==> src/rtl/eth_mac_tx.sv <==
// Ethernet MAC transmit stage: streams frame bytes to the PCS, zero-pads short
// frames, appends the CRC-32 FCS and enforces the inter-frame gap.
module eth_mac_tx #(
    parameter int MIN_DATA_BYTES = 60,
    parameter int IFG_CYCLES     = 12
) (
    input  logic        clk,
    input  logic        reset,
    input  logic        s_valid,
    input  logic [7:0]  s_data,
    input  logic        s_last,
    output logic        s_ready,
    output logic        tx_valid,
    output logic [7:0]  tx_data,
    output logic        tx_eof,
    input  logic        tx_pause,
    output logic        underrun,
    output logic [15:0] frames_sent
);

    typedef enum logic [2:0] {IDLE, DATA, PAD, FCS, IFG} state_t;

    localparam logic [11:0] MIN_W    = 12'(MIN_DATA_BYTES);
    localparam logic [15:0] IFG_LAST = 16'(IFG_CYCLES - 1);

    state_t      state_q, state_d;
    logic        tx_valid_q, tx_valid_d;
    logic [7:0]  tx_data_q, tx_data_d;
    logic        tx_eof_q, tx_eof_d;
    logic        underrun_q, underrun_d;
    logic [15:0] frames_q, frames_d;
    logic [31:0] crc_q, crc_d;
    logic [10:0] cnt_q, cnt_d;
    logic [1:0]  fcs_idx_q, fcs_idx_d;
    logic [15:0] ifg_cnt_q, ifg_cnt_d;
    logic        ifg_run_q, ifg_run_d;

    logic        load_en;
    logic        accept;
    logic [10:0] cnt_inc;
    logic [11:0] cnt_wide;
    logic        short_frame;
    logic [31:0] fcs;

    function automatic logic [31:0] crc_next(input logic [31:0] c, input logic [7:0] d);
        logic [31:0] r;
        r = c ^ {24'h0, d};
        for (int i = 0; i < 8; i++) begin
            r = r[0] ? ((r >> 1) ^ 32'hEDB88320) : (r >> 1);
        end
        return r;
    endfunction

    assign load_en     = ~tx_valid_q | ~tx_pause;
    assign s_ready     = ~reset & load_en & ((state_q == IDLE) | (state_q == DATA));
    assign accept      = s_valid & s_ready;
    assign cnt_inc     = (cnt_q == 11'h7FF) ? cnt_q : cnt_q + 11'd1;
    // Unsaturated count-after-load, so the pad decision never wraps.
    assign cnt_wide    = {1'b0, cnt_q} + 12'd1;
    assign short_frame = cnt_wide < MIN_W;
    assign fcs         = ~crc_q;

    always_ff @(posedge clk or posedge reset) begin
        if (reset) begin
            state_q    <= IDLE;
            tx_valid_q <= 1'b0;
            tx_data_q  <= 8'h00;
            tx_eof_q   <= 1'b0;
            underrun_q <= 1'b0;
            frames_q   <= 16'h0000;
            crc_q      <= 32'hFFFFFFFF;
            cnt_q      <= 11'd0;
            fcs_idx_q  <= 2'd0;
            ifg_cnt_q  <= 16'd0;
            ifg_run_q  <= 1'b0;
        end else begin
            state_q    <= state_d;
            tx_valid_q <= tx_valid_d;
            tx_data_q  <= tx_data_d;
            tx_eof_q   <= tx_eof_d;
            underrun_q <= underrun_d;
            frames_q   <= frames_d;
            crc_q      <= crc_d;
            cnt_q      <= cnt_d;
            fcs_idx_q  <= fcs_idx_d;
            ifg_cnt_q  <= ifg_cnt_d;
            ifg_run_q  <= ifg_run_d;
        end
    end

    always_comb begin
        state_d    = state_q;
        tx_valid_d = tx_valid_q;
        tx_data_d  = tx_data_q;
        tx_eof_d   = tx_eof_q;
        underrun_d = 1'b0;
        frames_d   = frames_q;
        crc_d      = crc_q;
        cnt_d      = cnt_q;
        fcs_idx_d  = fcs_idx_q;
        ifg_cnt_d  = ifg_cnt_q;
        ifg_run_d  = ifg_run_q;

        if (load_en) begin
            tx_valid_d = 1'b0;
            tx_eof_d   = 1'b0;
        end

        case (state_q)
            IDLE, DATA: begin
                if (accept) begin
                    tx_valid_d = 1'b1;
                    tx_data_d  = s_data;
                    crc_d      = crc_next(crc_q, s_data);
                    cnt_d      = cnt_inc;
                    state_d    = DATA;
                    if (s_last) begin
                        state_d   = short_frame ? PAD : FCS;
                        fcs_idx_d = 2'd0;
                    end
                end else if ((state_q == DATA) && load_en && !s_valid) begin
                    underrun_d = 1'b1;
                end
            end
            PAD: begin
                if (load_en) begin
                    tx_valid_d = 1'b1;
                    tx_data_d  = 8'h00;
                    crc_d      = crc_next(crc_q, 8'h00);
                    cnt_d      = cnt_inc;
                    if (!short_frame) begin
                        state_d   = FCS;
                        fcs_idx_d = 2'd0;
                    end
                end
            end
            FCS: begin
                if (load_en) begin
                    tx_valid_d = 1'b1;
                    tx_data_d  = 8'(fcs >> {fcs_idx_q, 3'b000});
                    fcs_idx_d  = fcs_idx_q + 2'd1;
                    if (fcs_idx_q == 2'd3) begin
                        tx_eof_d  = 1'b1;
                        state_d   = IFG;
                        ifg_run_d = 1'b0;
                    end
                end
            end
            IFG: begin
                // The gap starts at the eof handshake, not at the eof load.
                if (!ifg_run_q) begin
                    if (tx_valid_q && tx_eof_q && !tx_pause) begin
                        frames_d  = frames_q + 16'd1;
                        ifg_cnt_d = 16'd0;
                        if (IFG_CYCLES == 0) begin
                            state_d = IDLE;
                            crc_d   = 32'hFFFFFFFF;
                            cnt_d   = 11'd0;
                        end else begin
                            ifg_run_d = 1'b1;
                        end
                    end
                end else if (ifg_cnt_q == IFG_LAST) begin
                    state_d   = IDLE;
                    crc_d     = 32'hFFFFFFFF;
                    cnt_d     = 11'd0;
                    ifg_run_d = 1'b0;
                end else begin
                    ifg_cnt_d = ifg_cnt_q + 16'd1;
                end
            end
            default: state_d = IDLE;
        endcase
    end

    assign tx_valid    = tx_valid_q;
    assign tx_data     = tx_data_q;
    assign tx_eof      = tx_eof_q;
    assign underrun    = underrun_q;
    assign frames_sent = frames_q;

endmodule
==> config.mk <==
export PLATFORM = asap7
export DESIGN_NAME = eth_mac_tx
export DESIGN_NICKNAME = d
export VERILOG_FILES = /design/src/rtl/eth_mac_tx.sv
export SDC_FILE = /design/constraint.sdc
export NUM_CORES = 1
export LEC_CHECK = 0
export BUFFER_PORTS_ARGS = -buffer_cell BUFx2_ASAP7_75t_R
export CORE_MARGIN = 2
export CORE_UTILIZATION = 45
export CORNER = BC
export CTS_BUF_LIST = BUFx2_ASAP7_75t_R BUFx4_ASAP7_75t_R BUFx8_ASAP7_75t_R
export CTS_CLUSTER_DIAMETER = 15
export DETAILED_ROUTE_END_ITERATION = 8
export GPL_ROUTABILITY_DRIVEN = 1
export GPL_TIMING_DRIVEN = 1
export MAX_ROUTING_LAYER = M5
export PLACE_DENSITY = 0.62
export SLEW_MARGIN = 15
export SYNTH_ARGS = -nofsm -noshare
export SYNTH_HDL_FRONTEND = slang
export SYNTH_SLANG_ARGS = --single-unit
export TNS_END_PERCENT = 30
==> constraint.sdc <==
# times in ps, capacitances in fF
create_clock -name clk -period 950 [get_ports clk]
set_input_delay 47.5 -clock clk [delete_from_list [all_inputs] [get_ports clk]]
set_output_delay 47.5 -clock clk [all_outputs]
set_load 1 [all_outputs]
==> metrics.yaml, run 1 <==
outcome: "finished, final reports clean"
crit_cells: 7
drt-wirelength-per-cell_um: 2.38
fin_hold_ws_ps: 12.2
die_w_um: 18.6
core_um2: 209
fp-row-count: 53
crit_chain: "INVx1 -> OR3x1 -> AO21x1 -> AND3x1 -> NAND2x1 -> AO221x1 -> OA21x2"
period_share: 0.378
cp-startpoint: "state_q[1]$_DFFE_PP0P_"
power.leakage_nw: 58.7
slew_headroom: 0.402
postSynthAreaPerCell_um2: 0.146
yosysMostFrequentCell: "XNOR2x2"
arrival_ps: 396
grt_pass1_vias: 5729
antenna_cells: 0
ir_drop_mv: 4.49
yosysWarnings: 1
power.density_nw_per_um2: 14200
io-pin-count: 41
wl_um: 2090
final_nets: 779
fin_skew_ps: 5.23
cts_tree: "built"
htreeDepth: 3
cts.hold.buffers_added: 0
grt-ovfl-total: 0
netlist_area_um2: 96.6
synthFlopType: "DFFASRHQNx1"
rr_worst_depth: 7
drv_slew: 0
clkSinkCount: 92
path_max_fanout: 20
track_usage: 0.0951
dieHeight_um: 18.6
cp.required_ps: 987
yosysTopAreaCell: "DFFASRHQNx1"
crit_buf_inv: 1
worst_pin_slew_ps: 191
fillers: 1055
fmax_mhz: 2780
syn_to_final_growth_pct: 9.50
ctsLongestPathBuffers: 2
synth_top_area_frac: 0.361
end_kind: "flip-flop"
cp-endpoint: "crc_q[25]$_DFFE_PP1P_"
ant_nets: 0
ys_async_sr_fraction: 1.00
max_stage_delay_ps: 62
synth_cell_types: 31
min_path_type: "in2reg"
synth_cells: 662
drt_iter0_markers: 176
min_period_ps: 359
layout-drive-gt1-share: 0.379
clock_latency_ps: 52
slowest_stage: "AND3x1"
worstReg2RegStart: "state_q[1]$_DFFE_PP0P_"
grt_pass1_wl_um: 3240
clk_pin_slew_ps: 22
r2r_end: "crc_q[25]$_DFFE_PP1P_"
cts-root-buf: "BUFx4"
dr_total_vias: 6492
ys_ff_latch: 92
rrSetupSlack_ps: 591
maxCapViolCount: 0
post-route-drc-count: 0
viasPerCell: 7.40
cts_buffers: 9
finalSetupViolations: 0
crit_type: "reg2reg"
start_util: 0.463
first_pass_iters: 4
place.gp.congestion: 0.667
cp_top_family: "simple AND/OR/NAND/NOR gates"
dp_hpwl_um: 1510
finalSetupTns_ps: 0
yosysSeqAreaShare: 0.361
io_buffers: 40
die_area_um2: 348
cts.repair.resized: 0
synth_common_cells: "XNOR2x2, DFFASRHQNx1, INVx1, BUFx2, AO21x1"
rsz0062_at_grt: "false"
hold_viol: 0
grt_max_degree: 95
cp-start-kind: "flip-flop"
synthTopCellsByArea: "DFFASRHQNx1, XNOR2x2, XOR2x2, OA21x2, AO21x1"
post-cts-setup-buffer-count: 0
cell families after synthesis:
family / Yosys count / share of synthesized area
xor+xnor: 140 / 0.233
simple gates: 175 / 0.167
buf+inv: 99 / 0.0571
compound gates: 155 / 0.182
other cells: 1 / 0.000453
flops: 92 / 0.361
cell type report:
class,instances,area [um^2],area share
Tap cell,106,3.09,0.0292
Inverter,59,2.60,0.0245
Tie cell,92,4.02,0.0381
Clock inverter,6,0.773,0.00731
Timing Repair Buffer,42,3.15,0.0298
Multi-Input combinational cell,470,56.1,0.531
Sequential cell,92,34.9,0.330
Clock buffer,10,1.09,0.0103
power breakdown:
| group | switching [W] | internal (W) | total (W) |
|---|---|---|---|
| clock | 0.0000568 | 0.0000322 | 0.0000890 |
| sequential | 0.0000723 | 0.000196 | 0.000268 |
| combinational | 0.000449 | 0.000692 | 0.00114 |
| total | 0.000579 | 0.000919 | 0.00150 |
cell usage in the layout (no fill, tap or decap), drive strengths merged, types with 2 or more instances in the layout:
cell       synthesis  routed
OR5                7       7
OA21              32      32
AO221             15      15
XOR2              31      31
AOI22             12      12
OA211             18      18
OR2                8       8
AOI21             15      15
AND5               2       2
TIEHI              1      92
OR3               27      27
BUF               40      52
OA31               2       2
AND2              33      33
AND3              27      27
AO32               2       2
AND4               5       5
INV               59      64
NOR2              17      17
OR4               18      18
DFFASRHQN         92      92
AO21              37      37
XNOR2            109     109
NAND2             29      29
OAI21             21      21
worst min-delay path: stages:
cell	delay, ps
BUFx2	12
OR4x1	12
INVx1	5
worst min-delay path by stage:
stage / cells after the start / startpoint / end
6_report: 3 / s_valid / underrun$_DFF_PP0_
5_1_grt: 3 / s_valid / underrun$_DFF_PP0_
4_1_cts: 3 / s_valid / underrun$_DFF_PP0_
3_5_place_dp: 1 / crc_q[13]$_DFFE_PP1P_ / crc_q[13]$_DFFE_PP1P_
3_3_place_gp: 1 / crc_q[13]$_DFFE_PP1P_ / crc_q[13]$_DFFE_PP1P_
2_1_floorplan: 1 / crc_q[13]$_DFFE_PP1P_ / crc_q[13]$_DFFE_PP1P_
registers in the layout, summed over array words and instances, names as in the netlist:
register,count
tx_valid,1
tx_data,8
frames_sent,16
underrun,1
crc_q,32
state_q,3
cnt_q,11
fcs_idx_q,2
ifg_run_q,1
tx_eof,1
ifg_cnt_q,16
through the flow:
stage	cells	cell area [um^2]	power [W]	utilization	worst slack, ps
final	877	106	0.00150	0.507	591
after floorplan	753	101	0.00131	-	481
after CTS	877	106	0.00149	0.507	598
after detailed placement	861	104	0.00140	0.498	596
after global placement	861	104	0.00140	0.498	603
after global routing	877	106	0.00154	0.507	583
routing by layer:
metal / GRT usage / vias to the layer above / wire length [um]
M5: 0.0149 / 0 / 40
M6: - / 0 / 0
M7: - / - / 0
M4: 0.0179 / 37 / 184
M2: 0.185 / 3749 / 880
M1: - / 2354 / -
M3: 0.138 / 352 / 984
(Power assumes the default switching activity.)
==> run 2, diff against run 1 <==
--- a/config.mk
+++ b/config.mk
@@ -5,6 +5,7 @@
 export SDC_FILE = /design/constraint.sdc
 export NUM_CORES = 1
 export LEC_CHECK = 0
+export ABC_AREA = 1
 export BUFFER_PORTS_ARGS = -buffer_cell BUFx2_ASAP7_75t_R
 export CORE_MARGIN = 2
 export CORE_UTILIZATION = 45
==> constraint.sdc (replaced) <==
# times in ps, capacitances in fF
create_clock -name clk -period 345 [get_ports clk]
set_input_delay 17.25 -clock clk [delete_from_list [all_inputs] [get_ports clk]]
set_output_delay 17.25 -clock clk [all_outputs]
set_load 1 [all_outputs]
==> run 2 against run 1 <==
Compared with the run above: sequential share of layout area down 3.8 points; routed wire length up 9.4%; core utilization up 0.86 points; synthesized cell count up 19%; clock-buffer cell count unchanged; via count up 13%; cell count up 20%.
==> metrics.yaml, run 2 <==
yosysMostFrequentCell: "XOR2x2"
hold_viol: 0
synth_common_cells: "XOR2x2, INVx1, DFFASRHQNx1, NOR2x1, AO21x1"
rsz0062_at_grt: "false"
dieHeight_um: 19.4
most-common-layout-cells: "XOR2x2, INVx1, DFFASRHQNx1, TIEHIx1, NOR2x1"
track_usage: 0.0945
min_period_ps: 303
ys_async_sr_fraction: 1.00
regMostFlops: "crc_q"
largest_reg_flops: 32
post-route-drc-count: 0
period_share: 0.877
fillers: 1291
finalSetupTns_ps: 0
dr_total_vias: 7345
synth_cells: 791
cp_top_family: "simple AND/OR/NAND/NOR gates"
pre_cts_ws_ps: 52.7
whs_endpoint: "underrun$_DFF_PP0_"
cp-start-kind: "flip-flop"
layout.cells.non_filler: 1050
wl_m2_um: 1030
ys_ff_latch: 92
yosysWarnings: 1
die_w_um: 19.4
fp-row-count: 56
viasPerCell: 7.00
dp_cells: 1020
cp-startpoint: "state_q[2]$_DFFE_PP0P_"
cp.required_ps: 383
antenna_cells: 0
layout_commonest_cell: "XOR2x2"
wl_m4_um: 173
core_um2: 232
max_stage_delay_ps: 59
maxCapViolCount: 0
synth_top_area_frac: 0.326
first_pass_iters: 3
die_area_um2: 377
rrSetupSlack_ps: 42
drt_iter0_markers: 135
start_util: 0.461
clkSinkCount: 92
fin_ws_ps: 42.5
clock_latency_ps: 53
yosysSeqAreaShare: 0.326
place.gp.congestion: 0.642
yosysTopAreaCell: "DFFASRHQNx1"
rr_worst_depth: 10
regArea_um2: 34.9
path_max_fanout: 18
ant_nets: 0
cts-root-buf: "BUFx4"
ctsLongestPathBuffers: 2
dp_hpwl_um: 1670
grt_pass1_wl_um: 3560
layout-drive-gt1-share: 0.301
crit_buf_inv: 1
netlist_area_um2: 107
cts_buffers: 9
min_path_type: "in2reg"
fmax_mhz: 3310
io_buffers: 40
synthFlopType: "DFFASRHQNx1"
r2r_end: "cnt_q[3]$_DFFE_PP0P_"
drt-wirelength-per-cell_um: 2.18
grt-ovfl-total: 0
end_kind: "flip-flop"
io-pin-count: 41
final_nets: 946
wl_m3_um: 1050
grt_max_degree: 48
arrival_ps: 340
drv_slew: 0
syn_to_final_growth_pct: 11.7
outcome: "finished, final reports clean"
worst_pin_slew_ps: 154
slew_headroom: 0.518
slowest_stage: "DFFASRHQNx1"
fin_skew_ps: 6.42
top_layer: "M5"
postSynthAreaPerCell_um2: 0.135
worstReg2RegStart: "state_q[2]$_DFFE_PP0P_"
wl_um: 2290
htreeDepth: 3
crit_type: "reg2reg"
crit_chain: "INVx2 -> NOR2x1 -> NAND2x1 -> NAND2x2 -> OAI22x1 -> NOR2x2 -> NAND2x2 -> NOR2x2 -> NOR2x1 -> AO21x1"
synth_cell_types: 33
multi_input_area_um2: 65.5
min_path_cells: 5
hold_start: "s_valid"
synthTopCellsByArea: "DFFASRHQNx1, XOR2x2, NOR2x1, AO21x1, NAND2x1"
finalSetupViolations: 0
clk_pin_slew_ps: 23
grt_pass1_vias: 6330
cts.repair.resized: 0
cts_tree: "built"
==> run 2: worst max path at each step <==
| stage | end | slack, ps | cells past startpoint |
|---|---|---|---|
| after floorplan | crc_q[0]$_DFFE_PP1P_ | 51 | 1 |
| after global placement | cnt_q[5]$_DFFE_PP0P_ | 57 | 10 |
| after detailed placement | cnt_q[6]$_DFFE_PP0P_ | 53 | 10 |
| after CTS | cnt_q[3]$_DFFE_PP0P_ | 48 | 10 |
| after global routing | crc_q[26]$_DFFE_PP1P_ | 32 | 11 |
| final | cnt_q[3]$_DFFE_PP0P_ | 42 | 10 |
==> run 2: kinds of logic (layout without fill, tap and decap cells) <==
family | after synthesis | in the layout | synth area share
flops | 92 | 92 | 0.326
xor+xnor | 132 | 132 | 0.198
other cells | 1 | 92 | 0.000409
simple gates | 239 | 239 | 0.212
buf+inv | 125 | 181 | 0.0615
compound gates | 202 | 202 | 0.202
==> run 2: worst min-delay path: stages <==
cell    delay (ps)
BUFx2           10
BUFx2           13
BUFx2           12
INVx1            4
AND4x1          11
==> run 2: cell type report <==
cell class / instances / share of cell area
multi-input combinational: 573 / 0.548
sequential: 92 / 0.292
timing repair buffer: 67 / 0.0434
inverter: 98 / 0.0367
tie: 92 / 0.0337
tap: 112 / 0.0273
clock inverter: 6 / 0.0106
clock buffer: 10 / 0.00830
==> run 2: metrics by stage <==
| step | cell area, um^2 | hold slack, ps | util |
|---|---|---|---|
| final | 120 | 2.81 | 0.515 |
| after detailed placement | 116 | 34.5 | 0.501 |
| after CTS | 120 | 0.201 | 0.515 |
| after floorplan | 111 | 21.3 | - |
| after global placement | 116 | 34.5 | 0.501 |
| after global routing | 120 | 1.03 | 0.515 |
==> run 2: routing by layer <==
layer / track usage / vias to the layer above
M1: - / 2747
M2: 0.192 / 4237
M3: 0.133 / 320
M4: 0.0155 / 41
M5: 0.0136 / 0
M6: - / 0
M7: - / -
==> run 2: what timing repair did <==
item                                   CTS  global route
hold buffers                            14             0
setup endpoints to repair                0             0
setup buffers                            0             0
endpoints found under the hold margin   20             0
Power of run 2 is not shown: default switching activity piles up to over one toggle a cycle in this logic, so the estimate is an artifact.
==> run 3, diff against run 2 <==
--- a/config.mk
+++ b/config.mk
@@ -8,15 +8,14 @@
 export ABC_AREA = 1
 export BUFFER_PORTS_ARGS = -buffer_cell BUFx2_ASAP7_75t_R
 export CORE_MARGIN = 2
-export CORE_UTILIZATION = 45
+export CORE_UTILIZATION = 55
 export CORNER = BC
 export CTS_BUF_LIST = BUFx2_ASAP7_75t_R BUFx4_ASAP7_75t_R BUFx8_ASAP7_75t_R
 export CTS_CLUSTER_DIAMETER = 15
 export DETAILED_ROUTE_END_ITERATION = 8
 export GPL_ROUTABILITY_DRIVEN = 1
 export GPL_TIMING_DRIVEN = 1
-export MAX_ROUTING_LAYER = M5
-export PLACE_DENSITY = 0.62
+export PLACE_DENSITY = 0.73
 export SLEW_MARGIN = 15
 export SYNTH_ARGS = -nofsm -noshare
 export SYNTH_HDL_FRONTEND = slang
==> run 3 against run 2 <==
Compared with the run above: sequential share of layout area up 0.14 points; design area down 0.49%; core utilization increased by 11 points; worst hold slack improved by 0.57 ps; critical path type unchanged; register-to-register slack got worse by 4 ps; clock-buffer cell count up 2; global-route usage down 1.2 points; via count is 0.30% higher; critical endpoint unchanged; non-clock buffer count up 1; maximum frequency is 1.2% lower; first-iteration DRC count rose by 4.4%; setup slack lost 3.6 ps.
==> metrics.yaml, run 3 (same netlist as run 2, synthesis figures left out) <==
outcome: "finished, final reports clean"
cp-start-kind: "flip-flop"
finalSetupViolations: 0
most-common-layout-cells: "XOR2x2, INVx1, DFFASRHQNx1, TIEHIx1, NOR2x1"
htreeDepth: 3
layout_commonest_cell: "XOR2x2"
arrival_ps: 344
worst_pin_slew_ps: 202
r2r_end: "cnt_q[3]$_DFFE_PP0P_"
finalSetupTns_ps: 0
cp-startpoint: "state_q[2]$_DFFE_PP0P_"
rrSetupSlack_ps: 39
cts_tree: "built"
ctsLongestPathBuffers: 2
grt_pass1_wl_um: 3470
clk_pin_slew_ps: 21
crit_type: "reg2reg"
dpl_cell_area_um2: 116
core_um2: 191
drv_slew: 0
cts.hold.buffers_added: 13
dieHeight_um: 17.9
wl_um: 2170
die_w_um: 17.9
grt-ovfl-total: 0
dr_total_vias: 7367
post-cts-setup-buffer-count: 0
fp-row-count: 51
drt_iter0_markers: 141
maxCapViolCount: 0
cts.repair.resized: 0
fin_ws_ps: 38.9
clock_latency_ps: 52
start_util: 0.560
regMostFlops: "crc_q"
min_period_ps: 306
hold_viol: 0
worstReg2RegStart: "state_q[2]$_DFFE_PP0P_"
die_area_um2: 322
cp.required_ps: 383
syn_to_final_growth_pct: 11.1
drt-wirelength-per-cell_um: 2.09
end_kind: "flip-flop"
final_nets: 947
period_share: 0.887
track_usage: 0.0824
rsz0062_at_grt: "false"
min_path_cells: 5
fin_skew_ps: 5.37
cts-root-buf: "BUFx4"
clkSinkCount: 92
post-route-drc-count: 0
layout-drive-gt1-share: 0.301
fmax_mhz: 3270
largest_reg_flops: 32
viasPerCell: 7.08
grt_max_degree: 47
slew_headroom: 0.370
place.gp.congestion: 0.580
path_max_fanout: 17
cp-endpoint: "cnt_q[3]$_DFFE_PP0P_"
min_path_type: "in2reg"
first_pass_iters: 4
io_buffers: 40
ant_nets: 0
pre_cts_ws_ps: 47.8
finalInstanceArea_um2: 119
grt_pass1_vias: 6586
cts_buffers: 9
io-pin-count: 41
rr_worst_depth: 10
dp_hpwl_um: 1650
antenna_cells: 0
## run 3: critical path, cell delays in order, from the launching register on
cell and delay (ps):
DFFASRHQNx1 58, INVx2 10, NOR2x1 22, NAND2x1 20, BUFx3 27, OAI22x1 20, NOR2x2 16, NAND2x2 39
NOR2x2 44, NOR2x1 13, AO21x1 14
## run 3: worst min-delay path by stage
stage                               endpoint    start
floorplan                 underrun$_DFF_PP0_  s_valid
global placement          underrun$_DFF_PP0_  s_valid
detailed placement        underrun$_DFF_PP0_  s_valid
CTS                       underrun$_DFF_PP0_  s_valid
global route        fcs_idx_q[0]$_DFFE_PP0P_    reset
finish                    underrun$_DFF_PP0_  s_valid
## run 3: through the flow
step | cells | util | hold WS [ps]
after floorplan | 882 | - | 21.3
after global placement | 1012 | 0.607 | 34.9
after detailed placement | 1012 | 0.607 | 35.1
after CTS | 1041 | 0.622 | 2.17
after global routing | 1041 | 0.622 | 2.26
final | 1041 | 0.622 | 3.38
## run 3: layout make-up
type | count | area (um^2)
tie | 92 | 4.02
tap | 102 | 2.97
fill | 1055 | 72.2
timing repair buffer | 68 | 5.23
sequential | 92 | 34.9
clock buffer | 12 | 1.34
inverter | 98 | 4.39
multi-input combinational | 573 | 65.5
clock inverter | 4 | 0.583
## run 3: metal layers
metal / GRT usage / vias up / wire (um)
M1: - / 2749 / -
M2: 0.207 / 4117 / 867
M3: 0.157 / 470 / 1020
M4: 0.0237 / 31 / 264
M5: 0.0127 / 0 / 27
M6: 0 / 0 / 0
M7: 0 / - / 0
Power of run 3 is left out for the same reason.
